### config.mk
export PLATFORM = ihp-sg13g2
export DESIGN_NAME = disp_cmd_ctrl
export DESIGN_NICKNAME = d
export VERILOG_FILES = /design/src/rtl/icevga_pkg.sv /design/src/rtl/cmd_byte_fetch.sv /design/src/rtl/disp_cmd_ctrl.sv
export SDC_FILE = /design/constraint.sdc
export NUM_CORES = 1
export LEC_CHECK = 0
export BUFFER_PORTS_ARGS = -buffer_cell sg13g2_buf_2
export CORE_MARGIN = 24
export CORE_UTILIZATION = 45
export DETAILED_ROUTE_END_ITERATION = 10
export HOLD_SLACK_MARGIN = 0.03
export PLACE_DENSITY = 0.73
export RECOVER_POWER = 100
export SLEW_MARGIN = 20
export SYNTH_ARGS = -nofsm -noshare
export SYNTH_HDL_FRONTEND = slang
export SYNTH_SLANG_ARGS = --single-unit
export TNS_END_PERCENT = 1
### constraint.sdc
create_clock -name clk -period 1.3 [get_ports clk]
set_input_delay 0.065 -clock clk [delete_from_list [all_inputs] [get_ports clk]]
set_output_delay 0.065 -clock clk [all_outputs]
set_load 0.05 [all_outputs]
### src/rtl/icevga_pkg.sv
// icevga_pkg: shared opcodes, sequencer state encodings and reset constants
package icevga_pkg;
    typedef logic [2:0] state_t;
    localparam logic [7:0] OP_NOP      = 8'h00;
    localparam logic [7:0] OP_SET_BG   = 8'h01;
    localparam logic [7:0] OP_SET_FG   = 8'h02;
    localparam logic [7:0] OP_SET_ADDR = 8'h03;
    localparam logic [7:0] OP_WRITE    = 8'h04;
    localparam logic [7:0] OP_FILL     = 8'h05;
    localparam state_t IDLE     = 3'd0;
    localparam state_t ARG1     = 3'd1;
    localparam state_t ARG2     = 3'd2;
    localparam state_t WR_WAIT  = 3'd3;
    localparam state_t FILL_RUN = 3'd4;
    localparam int ADDR_MAX_DFLT = 3699;
    localparam logic [11:0] BG_RST = 12'h000;
    localparam logic [11:0] FG_RST = 12'hFFF;
    function automatic logic has_payload(input logic [7:0] op);
        return op >= OP_SET_BG && op <= OP_FILL;
    endfunction
endpackage

### src/rtl/cmd_byte_fetch.sv
// cmd_byte_fetch: one-cycle read pulse on the shared command register with an enforced gap cycle
module cmd_byte_fetch (
    input  logic       clk,
    input  logic       nrst,
    input  logic       want,
    input  logic       cmd_avail,
    input  logic [7:0] cmd_data,
    output logic       cmd_rd,
    output logic       byte_valid,
    output logic [7:0] byte_data
);
    // has_data is stale while the pop is in flight, so the pulse cycle is the gap
    assign byte_valid = want && cmd_avail && !cmd_rd;
    assign byte_data  = cmd_data;
    always_ff @(posedge clk or negedge nrst)
        if (!nrst) cmd_rd <= 1'b0;
        else       cmd_rd <= byte_valid;
endmodule

### src/rtl/disp_cmd_ctrl.sv
// disp_cmd_ctrl: parses command bytes into colour updates and display memory writes
module disp_cmd_ctrl
    import icevga_pkg::*;
#(
    parameter int ADDR_W   = 12,
    parameter int ADDR_MAX = ADDR_MAX_DFLT
) (
    input  logic              clk,
    input  logic              nrst,
    input  logic              cmd_avail,
    input  logic [7:0]        cmd_data,
    output logic              cmd_rd,
    output logic [11:0]       bg_color,
    output logic [11:0]       fg_color,
    output logic [ADDR_W-1:0] mem_addr,
    output logic [7:0]        mem_wdata,
    output logic              mem_we,
    input  logic              mem_wr_ok,
    output logic              busy,
    output logic              cmd_err
);
    localparam logic [ADDR_W-1:0] LAST = ADDR_W'(ADDR_MAX);
    state_t            state;
    logic [7:0]        op;
    logic [7:0]        arg1;
    logic [8:0]        fill_cnt;
    logic              want;
    logic              byte_valid;
    logic [7:0]        byte_data;
    logic              commit;
    logic [ADDR_W-1:0] addr_set;
    logic [ADDR_W-1:0] addr_next;

    assign want      = (state == IDLE) || (state == ARG1) || (state == ARG2);
    assign busy      = state != IDLE;
    assign commit    = mem_we && mem_wr_ok;
    assign addr_set  = ADDR_W'({arg1, byte_data});
    assign addr_next = (mem_addr == LAST) ? '0 : mem_addr + ADDR_W'(1);

    cmd_byte_fetch u_fetch (
        .clk        (clk),
        .nrst       (nrst),
        .want       (want),
        .cmd_avail  (cmd_avail),
        .cmd_data   (cmd_data),
        .cmd_rd     (cmd_rd),
        .byte_valid (byte_valid),
        .byte_data  (byte_data)
    );

    always_ff @(posedge clk or negedge nrst) begin
        if (!nrst) begin
            state     <= IDLE;
            op        <= OP_NOP;
            arg1      <= 8'h00;
            fill_cnt  <= 9'd0;
            bg_color  <= BG_RST;
            fg_color  <= FG_RST;
            mem_addr  <= '0;
            mem_wdata <= 8'h00;
            mem_we    <= 1'b0;
            cmd_err   <= 1'b0;
        end else begin
            case (state)
                IDLE: if (byte_valid) begin
                    op <= byte_data;
                    if (has_payload(byte_data)) state <= ARG1;
                    else if (byte_data != OP_NOP) cmd_err <= 1'b1;
                end
                ARG1: if (byte_valid) begin
                    arg1 <= byte_data;
                    if (op == OP_WRITE) begin
                        mem_wdata <= byte_data;
                        mem_we    <= 1'b1;
                        state     <= WR_WAIT;
                    end else begin
                        state <= ARG2;
                    end
                end
                ARG2: if (byte_valid) begin
                    state <= IDLE;
                    if (op == OP_SET_BG) bg_color <= {arg1[3:0], byte_data};
                    else if (op == OP_SET_FG) fg_color <= {arg1[3:0], byte_data};
                    else if (op == OP_SET_ADDR) begin
                        mem_addr <= (addr_set > LAST) ? '0 : addr_set;
                        if (addr_set > LAST) cmd_err <= 1'b1;
                    end else if (op == OP_FILL) begin
                        mem_wdata <= arg1;
                        fill_cnt  <= (byte_data == 8'h00) ? 9'd256 : {1'b0, byte_data};
                        mem_we    <= 1'b1;
                        state     <= FILL_RUN;
                    end
                end
                WR_WAIT: if (commit) begin
                    mem_addr <= addr_next;
                    mem_we   <= 1'b0;
                    state    <= IDLE;
                end
                FILL_RUN: if (commit) begin
                    mem_addr <= addr_next;
                    fill_cnt <= fill_cnt - 9'd1;
                    if (fill_cnt == 9'd1) begin
                        mem_we <= 1'b0;
                        state  <= IDLE;
                    end
                end
                default: state <= IDLE;
            endcase
        end
    end
endmodule

# Word-level counts from Yosys, hierarchy flattened
# Cells that the tools add are included.
dict set report totals {
  inputBits 12
  output_inout_bits 48
  regBits 75
  elab_cells 129
}
dict set report op_classes {
  bitwise_logic 1
  n_mux 57
  order_cmp 3
  n_addsub 2
  reduce_logical 27
  n_eq_ne 28
}
# cell count
set ops {}
lappend ops {{two-way mux 12 bit} 7}
lappend ops {{two-way mux 9 bit} 7}
lappend ops {{two-way mux 8 bit} 7}
lappend ops {{two-way mux 3 bit} 11}
lappend ops {{one-hot mux 12 bit (2 select lines)} 1}
lappend ops {{inequality test 2 x 1 -> 1 bit (second input constant)} 10}
lappend ops {{two-way mux 1 bit} 19}
lappend ops {{one-hot mux 9 bit (2 select lines)} 1}
lappend ops {{equality test 8 x 2 -> 1 bit (second input constant)} 2}
lappend ops {{equality test 8 x 3 -> 1 bit (second input constant)} 2}
lappend ops {{one-hot mux 8 bit (2 select lines)} 1}
lappend ops {{one-hot mux 3 bit (5 select lines)} 1}
lappend ops {{inequality test 2 bit (second input constant)} 7}
lappend ops {{AND reduction 7 bit} 2}
lappend ops {{adder 12 x 1 -> 12 bit (second input constant)} 1}
lappend ops {{equality test 12 bit (second input constant)} 1}
lappend ops {{greater-than comparator 12 bit (second input constant)} 1}
lappend ops {{AND reduction 11 bit} 1}
lappend ops {{equality test 9 x 1 -> 1 bit (second input constant)} 1}
lappend ops {{AND reduction 9 bit} 1}
lappend ops {{subtractor 9 x 1 -> 9 bit (second input constant)} 1}
lappend ops {{equality test 8 x 1 -> 1 bit (second input constant)} 1}
lappend ops {{>= comparator 8 x 1 -> 1 bit (second input constant)} 1}
lappend ops {{<= comparator 8 x 3 -> 1 bit (second input constant)} 1}
lappend ops {{21 further kinds} 30}

# Depth between registers and ports, before layout
# Gate-level depths: netlist of the first run.
dict set report depth {
  word_depth 8
  mapped_depth 8
  ltp_nobuf 5
}

# Cells and area by module
# From an unflattened synthesis of the first run, not the netlist that was laid out.
dict set report hier_totals {
  hier_cells 407
  area_unflattened_um2 7059.0
}
# mod n_inst cells_per_inst area_each_um2 seq_area_each_um2
set modules_own_cells {}
lappend modules_own_cells {disp_cmd_ctrl 1 396 6930.2 3625.2}
lappend modules_own_cells {cmd_byte_fetch 1 11 128.8 49.0}

# Worst setup path after synthesis of the first run
# Ideal clock, no wire load.
dict set report synth_path {
  path_type {flip-flop to flip-flop}
  from {reg u_fetch.cmd_rd}
  to {reg bg_color[0]}
  path_buffers 1
  t_required_ps 1177
  setup_time_ps 123
  arrival_time_ps 1182
  synth_period_minus_slack_ps 1305
  slack_ps -5
  path_stages_with_launch 7
  cell_sequence {dfrbpq_1 -> nand2b_2 -> nor4_2 -> nand2b_2 -> nor4_2 -> buf_8 -> mux2_1}
}
dict set report synth_via {
  elab_chain_len 3
}
# element line_no
set synth_lines {}
lappend synth_lines {{start: declaration} cmd_byte_fetch.sv:8} ;# output logic cmd_rd,
lappend synth_lines {{start signal: assignment} cmd_byte_fetch.sv:17} ;# else cmd_rd <= byte_valid;
lappend synth_lines {{zero test 1 bit} cmd_byte_fetch.sv:13} ;# assign byte_valid = want && cmd_avail && !cmd_rd;
lappend synth_lines {{logical AND 1 bit} cmd_byte_fetch.sv:13}
lappend synth_lines {{AND reduction 3 bit (no line)} -}
lappend synth_lines {{end signal: assignment} disp_cmd_ctrl.sv:82} ;# if (op == OP_SET_BG) bg_color <= {arg1[3:0], byte_data};
lappend synth_lines {{end: declaration} disp_cmd_ctrl.sv:13} ;# output logic [11:0] bg_color,
# No other way between the ends.
# A chain may end at the register's enable or synchronous reset.

# Worst setup path after layout of the first run
dict set report layout_path {
  from {reg op[6]}
  to {reg fill_cnt[5]}
}
dict set report layout_via {
  elab_chain_len 3
  elab_cells_between_ends 9
  cone_classes {eq/ne: 8; reduce/logical: 1}
}
# element line_no
set layout_lines {}
lappend layout_lines {{start: declaration} disp_cmd_ctrl.sv:24} ;# logic [7:0] op;
lappend layout_lines {{start signal: assignment} disp_cmd_ctrl.sv:66} ;# op <= byte_data;
lappend layout_lines {{equality test 8 x 3 -> 1 bit, or another cell as far along} disp_cmd_ctrl.sv:87} ;# end else if (op == OP_FILL) begin
lappend layout_lines {{inequality test 2 x 1 -> 1 bit (no line) / inequality test 2 bit (equally long branches)} -}
lappend layout_lines {{AND reduction 7 bit (no line) *} -}
lappend layout_lines {{end signal: assignment} disp_cmd_ctrl.sv:89} ;# fill_cnt <= (byte_data == 8'h00) ? 9'd256 : {1'b0, byte_data};
lappend layout_lines {{end signal: assignment} disp_cmd_ctrl.sv:101} ;# fill_cnt <= fill_cnt - 9'd1;
lappend layout_lines {{end: declaration} disp_cmd_ctrl.sv:26} ;# logic [8:0] fill_cnt;
# Mark *: on every way between the ends. The rest lies on a longest branch, timed or not.

==> metrics.csv, run 1 <==
metric,value,unit
initial antenna violation count,0,
DRC,0,
Filler cells,883,
total number of nets in the final design,552,
worst endpoint required time,1.51,ns
worst setup skew after layout,0.002364,ns
TritonCTS clock tree,built,
Worst path slowest cell,a22oi_1,
Synth Area per Inst,16.89,sq um
sort of element at the start of the critical path,register,
synthesis-to-layout area growth,18.61,%
Metal4 layer wire length in the routed design,527,um
routed len/inst,26.98,um
netlist area before placement,6940,sq um
Slew headroom,89.09,%
combined global-route utilization of all metal layers,6.983,%
"slowest stage delay, CP",0.23,ns
clock insertion delay at the later pin of the skew report,0.33,ns
kind of end point of the critical path,register,
cell accounting for the most synthesized area,dfrbpq_1,
unrepaired setup endpoints after global routing,yes,
CTS root buffer,buf_4,
footprint of the multi-input gates,2898,sq um
via count of the first global-routing pass,3480,
Tightest Hold Check Type,in -> reg,
number of warning messages in the yosys log,1,
Bufs on Longest Clock Path,2,
total clock buffers created by CTS,17,
Via Count,3401,
Routability Congestion,0.4954,
violated checks,fanout limit,
"leading cell type in the layout, fill and taps excluded",buf_1,
"Top FF cell, synth",dfrbpq_1,
sequential cell area,3674,sq um
Hold WS,0.04540,ns
post-synthesis sequential area ratio,52.95,%
share of post-route cells with drive strength above 1,9.208,%
worst slew pin tran,0.2736,ns
cells after synthesis,411,
final core occ,54.95,%
setup violation total in the final timing report,0,
vertical die dimension,172.2,um
drt first pass iters,4,
max-cap violation count,0,
proportion of netlist area held by the largest area contributor,52.95,%
global-route wire length before repair,23210,um
clk slew on worst S/H paths,0.03,ns
violation count after the first detailed-routing iteration,171,
time the worst path needs with I/O delays and setup,1.273,ns
data arrival time of the critical path,1.49,ns
hold violation total from the final report,0,
Power Density,719.7,nW/um^2
H-tree levels,4,
highest clock rate,785.4,MHz
max-fanout violation count,1,
post-synth net total,423,
area of the die,29650,sq um
Initial Utilization,46.33,%
Tapcell Cnt,0,
Post-DP Area,7784,sq um
number of max-slew violations in the final report,0,
via density per instance,6.263,
Antenna Violating Nets Remaining,0,
CTS Sinks,75,
type of the setup path with the least slack,reg -> reg,
core region area,14980,sq um
pin count of the biggest net entering global routing,17,
Worst path most repeated cell,o21ai_1,
largest fanout of any net on the critical path,8,
count of input and output buffers,59,
result of the run,"finished, violations left",
total Metal3 wirelength after detailed routing,6525,um
die span in x,172.2,um
critical-path cell list,or3_2 -> nor4_2 -> a22oi_1 -> buf_2 -> o21ai_1 -> o21ai_1,
finished layout cell area,8232,sq um
drt total wl,14650,um
share of the cycle needed by the critical path after routing,97.94,%
Site Rows,32,
overflow left after global routing,0,
#FFs+latches synth,75,
"leading cell types in the layout, fill and taps excluded","buf_1, dfrbpq_1, o21ai_1",
VDD IR max,8.632,mV
I/O pin count,60,
Cell variety after synth,34,
wire length the detailed router placed on Metal2,7598,um
Synth area leaders,"dfrbpq_1, o21ai_1, mux2_1",
# diodes,0,
DPL Wire Length,11390,um
leakage power,455.8,nW
## critical path, delay by kind of cell, from the launching register on
family	cells	cell delay, ns
flip-flops	1	0.18
AO/OA/AOI/OAI	3	0.41
buffers and inverters	1	0.18
AND/OR/NAND/NOR	2	0.39
## routing by layer
layer	global-route usage, %	part of all wire, %	vias to the layer above
Metal5	0	0	-
Metal4	0.2921	3.6	0
Metal3	10.72	45	91
Metal2	17.74	52	1561
Metal1	-	-	1749
## through the flow
| step | power, mW | TNS, ns | worst slack [ns] | instances |
|---|---|---|---|---|
| CTS | 6.002 | 0 | 0.001843 | 542 |
| global route | 6.166 | -0.1951 | -0.02721 | 543 |
| detailed placement | 4.443 | 0 | 0.02447 | 512 |
| global placement | 4.411 | 0 | 0.06052 | 512 |
| floorplan | 4.118 | 0 | 0.02391 | 411 |
| finish | 5.924 | 0 | 0.02683 | 543 |
## logic make-up after synthesis
logic type             Yosys count  share of synthesized area [%]
and+or+nand+nor                154                          20.13
DFF                             75                          52.95
buffers and inverters           50                          5.386
muxes                           27                          7.112
AOI/OAI and AO/OA              105                          14.42
## power breakdown
part	internal (mW)	total, mW	switching, mW
clock	0.938	1.54	0.604
sequential	3.43	3.53	0.104
combinational	0.284	0.852	0.568
## registers in the layout, summed over array words and instances (netlist names)
name / cells
u_fetch.cmd_rd: 1
mem_we: 1
cmd_err: 1
arg1: 8
fg_color: 12
bg_color: 12
fill_cnt: 9
op: 8
mem_wdata: 8
state: 3
mem_addr: 12
## final timing paths
check,from,to,slack (ns),cells past startpoint
worst min register to register,fg_color[2],fg_color[2],0.29,2
max in group asynchronous,nrst,fill_cnt[2],0.38,4
worst max-delay path,op[6],fill_cnt[5],0.03,6
min in group asynchronous,nrst,mem_addr[11],0.37,2
worst min-delay path,cmd_avail,state[1],0.05,4
worst max register to register,op[6],fill_cnt[5],0.03,6
## cell usage after synthesis, types with 2 or more instances
| library cell | count |
|---|---|
| dfrbpq_1 | 75 |
| o21ai_1 | 63 |
| nand2_1 | 37 |
| nor2_1 | 31 |
| inv_1 | 25 |
| mux2_1 | 25 |
| a21oi_1 | 22 |
| and2_1 | 19 |
| nor3_1 | 18 |
| a22oi_1 | 16 |
| buf_1 | 14 |
| nand3_1 | 7 |
| buf_2 | 6 |
| nor2b_1 | 6 |
| nor4_1 | 6 |
| nand2b_1 | 5 |
| buf_4 | 4 |
| a221oi_1 | 3 |
| nand3b_1 | 3 |
| nand4_1 | 3 |
| nor4_2 | 3 |
| or2_1 | 3 |
| or3_1 | 3 |
| and4_1 | 2 |
| mux2_2 | 2 |
| nand2b_2 | 2 |
## repair_timing
action,CTS,global route
gates resized for setup,0,8
endpoints found under the hold margin,20,0
hold buffers,8,0
setup buffers,0,1
setup endpoints to repair,0,34
## layout make-up
class                      instances  share of cell area (%)
multi-input combinational        286                   35.20
clock buffer                      17                   4.761
inverter                          25                   1.653
clock inverter                     5                  0.3306
sequential                        75                   44.63
timing repair buffer             135                   13.42
No activity file was read; power rests on OpenSTA's default activity.
==> run 2: changes to the inputs <==
- CORE_MARGIN: 24 -> default
==> run 2 against run 1 <==
Setup slack better by 0.019 ns. Fmax is 1.5% higher. Critical path depth is 1 higher. Non-clock buffer count is 6 higher. Core utilization is 1.1 points higher. Power is 0.78% higher. The run still ends with fanout limit unresolved. Flip-flop and latch count stayed put. Global-route usage is 0.78 points higher.
==> metrics.csv, run 2 (synthesis results as in run 1) <==
metric,value,unit
setup violation total in the final timing report,0,
registers with the highest flip-flop counts,"bg_color x12, fg_color x12, mem_addr x12",
Tightest Hold Check Type,reg -> reg,
DPL Wire Length,10880,um
Slew headroom,88.87,%
Routability Congestion,0.5143,
worst endpoint required time,1.50,ns
sort of element at the start of the critical path,register,
critical path endpoint,mem_wdata[5],
reg2reg start,op[6],
worst setup skew after layout,0.01613,ns
combined global-route utilization of all metal layers,7.759,%
pin count of the biggest net entering global routing,17,
TritonCTS clock tree,built,
I/O pin count,60,
total clock buffers created by CTS,17,
crit path launch,op[6],
Post-DP Area,7804,sq um
max-cap violation count,0,
count of input and output buffers,59,
cell family contributing the most delay on the critical path,simple AND/OR/NAND/NOR gates,
via count of the first global-routing pass,3447,
initial antenna violation count,0,
VDD IR max,11.79,mV
# diodes,0,
vertical die dimension,159.2,um
Reg2Reg Capture Point,mem_wdata[5],
Antenna Violating Nets Remaining,0,
data arrival time of the critical path,1.46,ns
violated checks,fanout limit,
clock insertion delay at the later pin of the skew report,0.34,ns
type of the setup path with the least slack,reg -> reg,
Via Count,3442,
Bufs on Longest Clock Path,2,
CTS root buffer,buf_4,
global-route wire length before repair,22760,um
area of the die,25340,sq um
combined buffer and inverter count along the critical path,3,
Worst path most repeated cell,buf_1,
leakage power,457.7,nW
result of the run,"finished, violations left",
Filler cells,837,
drt first pass iters,4,
total number of nets in the final design,558,
hold violation total from the final report,0,
Critical Path Stages,7,
drt total wl,14460,um
violation count after the first detailed-routing iteration,228,
Worst path slowest cell,or3_2,
reg-to-reg setup timing slack,0.05,ns
worst r2r path cells,7,
H-tree levels,4,
core region area,14980,sq um
kind of end point of the critical path,register,
via density per instance,6.270,
Initial Utilization,46.33,%
routed len/inst,26.34,um
unrepaired setup endpoints after global routing,yes,
clk slew on worst S/H paths,0.03,ns
share of the cycle needed by the critical path after routing,96.45,%
largest fanout of any net on the critical path,8,
max-fanout violation count,1,
share of post-route cells with drive strength above 1,11.48,%
number of max-slew violations in the final report,0,
critical-path cell list,or3_2 -> nor4_2 -> buf_1 -> nand3_1 -> buf_4 -> buf_1 -> o21ai_1,
finished layout cell area,8393,sq um
worst slew pin tran,0.2791,ns
"leading cell types in the layout, fill and taps excluded","buf_1, dfrbpq_1, o21ai_1",
time the worst path needs with I/O delays and setup,1.254,ns
Power Density,711.3,nW/um^2
highest clock rate,797.6,MHz
overflow left after global routing,0,
"leading cell type in the layout, fill and taps excluded",buf_1,
Site Rows,32,
DRC,0,
Setup Total Neg Slack,0,ns
die span in x,159.2,um
"slowest stage delay, CP",0.22,ns
Tapcell Cnt,0,
CTS Sinks,75,
synthesis-to-layout area growth,20.94,%
==> run 2: cell types whose count changed in the layout (fill, tap and decap cells not counted), sizes merged <==
cell	before	now
buf	144	147
dlygate4sd3	8	11
==> run 2: area by class of cell <==
cell class / count / area [sq um] / area share (%)
inverter: 25 / 137.9 / 1.643
clock inverter: 5 / 27.22 / 0.3243
sequential: 75 / 3678 / 43.82
multi-input combinational: 286 / 2907 / 34.63
timing repair buffer: 141 / 1252 / 14.92
clock buffer: 17 / 391.9 / 4.669
==> run 2: worst min path at each step <==
stage | start | end | slack [ns] | cells past startpoint
floorplan | cmd_data[0] | fg_color[0] | 0.15 | 1
global placement | fg_color[5] | fg_color[5] | 0.27 | 2
detailed placement | cmd_err | cmd_err | 0.28 | 1
CTS | cmd_avail | state[1] | 0.03 | 4
global route | cmd_err | cmd_err | 0.29 | 1
finish | cmd_err | cmd_err | 0.28 | 1
==> run 2: metrics by stage <==
step,util (%),hold slack (ns),cells,worst slack (ns),power (mW)
after floorplan,-,0.1463,411,0.02391,4.118
after global placement,52.10,0.2727,512,-0.005492,4.411
after detailed placement,52.10,0.2775,512,-0.02239,4.436
after CTS,56.14,0.03237,546,0.01853,6.010
after global routing,56.03,0.2939,549,-0.03544,6.186
final,56.03,0.2841,549,0.04620,5.971
==> run 2: routing by layer <==
layer	part of all wire, %	up-vias	track usage [%]	routed length (um)
Metal1	-	1763	-	-
Metal2	52	1585	20.16	7533
Metal3	44	94	11.86	6316
Metal4	4.2	0	0	610
Metal5	0	-	0	0
==> run 2: power by group <==
part | total [mW] | internal (mW) | switching, mW
registers | 3.54 | 3.43 | 0.109
clock network | 1.56 | 0.938 | 0.623
logic | 0.872 | 0.304 | 0.568
total | 5.97 | 4.67 | 1.30
==> run 2: repair_timing <==
action | CTS | global route
hold buffers | 10 | 1
endpoints found under the hold margin | 23 | 1
pin swaps | 1 | 6
resized for setup | 1 | 18
endpoints found under the setup margin | 11 | 41
gates cloned | 0 | 0
setup buffers | 2 | 2
==> run 3: changes to the inputs <==
- PLACE_DENSITY: 0.73 -> 0.72
- SYNTH_HIERARCHICAL: default -> 1
==> run 3 against run 2 <==
The flow finishes with violations (fanout limit, setup timing). Setup slack lost 0.054 ns. Global-route usage is essentially flat. Die area grew 1.3%. Sequential share of layout area shrank 1.6 points. Critical endpoint is now fill_cnt[4]. Cell area grew 3.6%. Synthesized cell count shrank 0.97%. Core utilization grew 1.6 points. Synthesized area grew 1.7%. Via count shrank 0.64%. Hold slack lost 0.16 ns. First-iteration DRC count shrank 13%.
==> metrics.csv, run 3 <==
metric,value,unit
result of the run,"finished, violations left",
violated checks,"fanout limit, setup timing",
count of input and output buffers,59,
Via Count,3420,
proportion of netlist area held by the largest area contributor,52.05,%
number of warning messages in the yosys log,4,
critical-path cell list,and2_2 -> nor2_2 -> nand2_2 -> nor2_2 -> inv_2 -> a22oi_1 -> nor2_1 -> a221oi_1 -> buf_2 -> buf_8 -> o21ai_1 -> a21o_1,
cell accounting for the most synthesized area,dfrbpq_1,
routed len/inst,26.59,um
DPL Wire Length,11150,um
number of max-slew violations in the final report,0,
Post-DP Area,8054,sq um
Reg2Reg Capture Point,fill_cnt[4],
via count of the first global-routing pass,3490,
Power Density,551.2,nW/um^2
Tightest Hold Check Type,in -> reg,
reg-to-reg setup timing slack,-0.008,ns
Setup Total Neg Slack,-0.02308,ns
synthesis-to-layout area growth,23.21,%
leakage power,453.6,nW
time the worst path needs with I/O delays and setup,1.308,ns
cell with the most instances after synthesis,dfrbpq_1,
kind of end point of the critical path,register,
Hold WS,0.1273,ns
worst setup skew after layout,0.006114,ns
"leading cell types in the layout, fill and taps excluded","dfrbpq_1, buf_2, buf_1",
VDD IR max,15.96,mV
commonest cells in the netlist,"dfrbpq_1, o21ai_1, mux2_1, buf_1, nand2_1",
share of the cycle needed by the critical path after routing,100.6,%
"Top FF cell, synth",dfrbpq_1,
max-fanout violation count,1,
cell family contributing the most delay on the critical path,simple AND/OR/NAND/NOR gates,
initial antenna violation count,0,
# diodes,0,
combined global-route utilization of all metal layers,7.755,%
finished layout cell area,8698,sq um
largest fanout of any net on the critical path,8,
worst r2r path cells,12,
hold path endpoint,fill_cnt[8],
setup violation total in the final timing report,5,
highest clock rate,764.7,MHz
DRC,0,
Worst path slowest cell,dfrbpq_2,
Synth area leaders,"dfrbpq_1, mux2_1, o21ai_1",
Synth Area per Inst,17.35,sq um
hold violation total from the final report,0,
Pwr Total,4.795,mW
"leading cell type in the layout, fill and taps excluded",dfrbpq_1,
Bufs on Longest Clock Path,2,
type of the setup path with the least slack,reg -> reg,
combined buffer and inverter count along the critical path,3,
global-route wire length before repair,22900,um
die span in x,160.3,um
#FFs+latches synth,75,
I/O pin count,60,
core region area,15100,sq um
drt first pass iters,4,
Filler cells,802,
area of the die,25680,sq um
total clock buffers created by CTS,17,
Slew headroom,90.44,%
share of post-route cells with drive strength above 1,20.69,%
drt total wl,14650,um
worst slew pin tran,0.2397,ns
Cell variety after synth,29,
clock insertion delay at the later pin of the skew report,0.34,ns
post-synth net total,419,
Site Rows,32,
violation count after the first detailed-routing iteration,199,
registers with the highest flip-flop counts,"bg_color x12, fg_color x12, mem_addr x12",
start point of the worst hold path,cmd_data[0],
clk slew on worst S/H paths,0.03,ns
sort of element at the start of the critical path,register,
TritonCTS clock tree,built,
overflow left after global routing,0,
max-cap violation count,0,
netlist area before placement,7060,sq um
reg2reg start,state[0],
vertical die dimension,160.3,um
post-synthesis sequential area ratio,52.05,%
cells after synthesis,407,
total number of nets in the final design,560,
H-tree levels,4,
fin worst setup slack,-0.007695,ns
Worst path most repeated cell,nor2_2,
via density per instance,6.207,
worst endpoint required time,1.52,ns
unrepaired setup endpoints after global routing,yes,
Routability Congestion,0.4692,
pin count of the biggest net entering global routing,17,
Tapcell Cnt,0,
CTS root buffer,buf_4,
Initial Utilization,46.77,%
data arrival time of the critical path,1.53,ns
CTS Sinks,75,
Min-Delay Path Depth,6,
Antenna Violating Nets Remaining,0,
"slowest stage delay, CP",0.18,ns
## run 3: changes by cell type after synthesis, moves of 7 or more
cell / change
a21o_1: +9
nor3_1: -7
buf_1: +16
mux2_1: +22
o21ai_1: -11
nand2_1: -8
a21oi_1: -14
and2_1: -8
## run 3: timing repair
action,in CTS,in global routing
hold endpoints to repair,15,0
hold buffers,8,0
pin swaps,3,14
gates cloned,0,0
endpoints found under the setup margin,16,49
gates resized for setup,4,14
setup buffers,0,6
## run 3: worst max path at each step
stage          startpoint            to  slack [ns]  depth (start not counted)
2_1_floorplan    state[1]   fill_cnt[4]       -0.11                         12
3_3_place_gp        op[4]  mem_addr[10]       -0.02                          9
3_5_place_dp     state[0]   fill_cnt[4]       -0.03                         10
4_1_cts          state[0]   fill_cnt[6]      -0.009                         12
5_1_grt          state[0]   fill_cnt[5]       -0.09                         12
6_report         state[0]   fill_cnt[4]      -0.008                         12
## run 3: tightest hold or removal path: stages
cell,delay (ns)
buf_2,0.07
nor3_1,0.05
nand2b_1,0.06
a22oi_1,0.08
nor2b_1,0.06
nor2_1,0.03
## run 3: metal layers
layer / GRT usage, % / vias to the layer above / wire, um
Metal5: 0 / - / 0
Metal4: 0.03527 / 0 / 246
Metal3: 12.39 / 59 / 6597
Metal2: 19.42 / 1612 / 7807
Metal1: - / 1749 / -
## run 3: logic make-up (layout without fill, tap and decap cells)
logic type	Yosys count	count (layout)	synth area share, %
simple gates	133	133	16.71
compound gates	93	93	13.15
flops	75	75	52.05
buf+inv	59	203	6.015
mux	47	47	12.08
## run 3: through the flow
stage	worst slack, ns	cells	util, %
after global routing	-0.09413	551	57.62
after global placement	-0.01605	515	53.35
after detailed placement	-0.02919	515	53.35
after CTS	-0.008790	545	57.15
after floorplan	-0.1110	407	-
final	-0.007695	551	57.62
## run 3: cell type report
cell class                 count  area [sq um]  share of cell area (%)
clock buffer                  17         391.9                   4.506
timing repair buffer         156          1464                   16.83
sequential                    75          3676                   42.26
multi-input combinational    273          3001                   34.50
inverter                      25         137.9                   1.585
clock inverter                 5         27.22                  0.3129
## run 3: power breakdown
| group | switching, mW | internal [mW] | total, mW |
|---|---|---|---|
| registers | 0.000625 | 3.11 | 3.11 |
| logic | 0.0732 | 0.0415 | 0.115 |
| clock network | 0.627 | 0.939 | 1.57 |
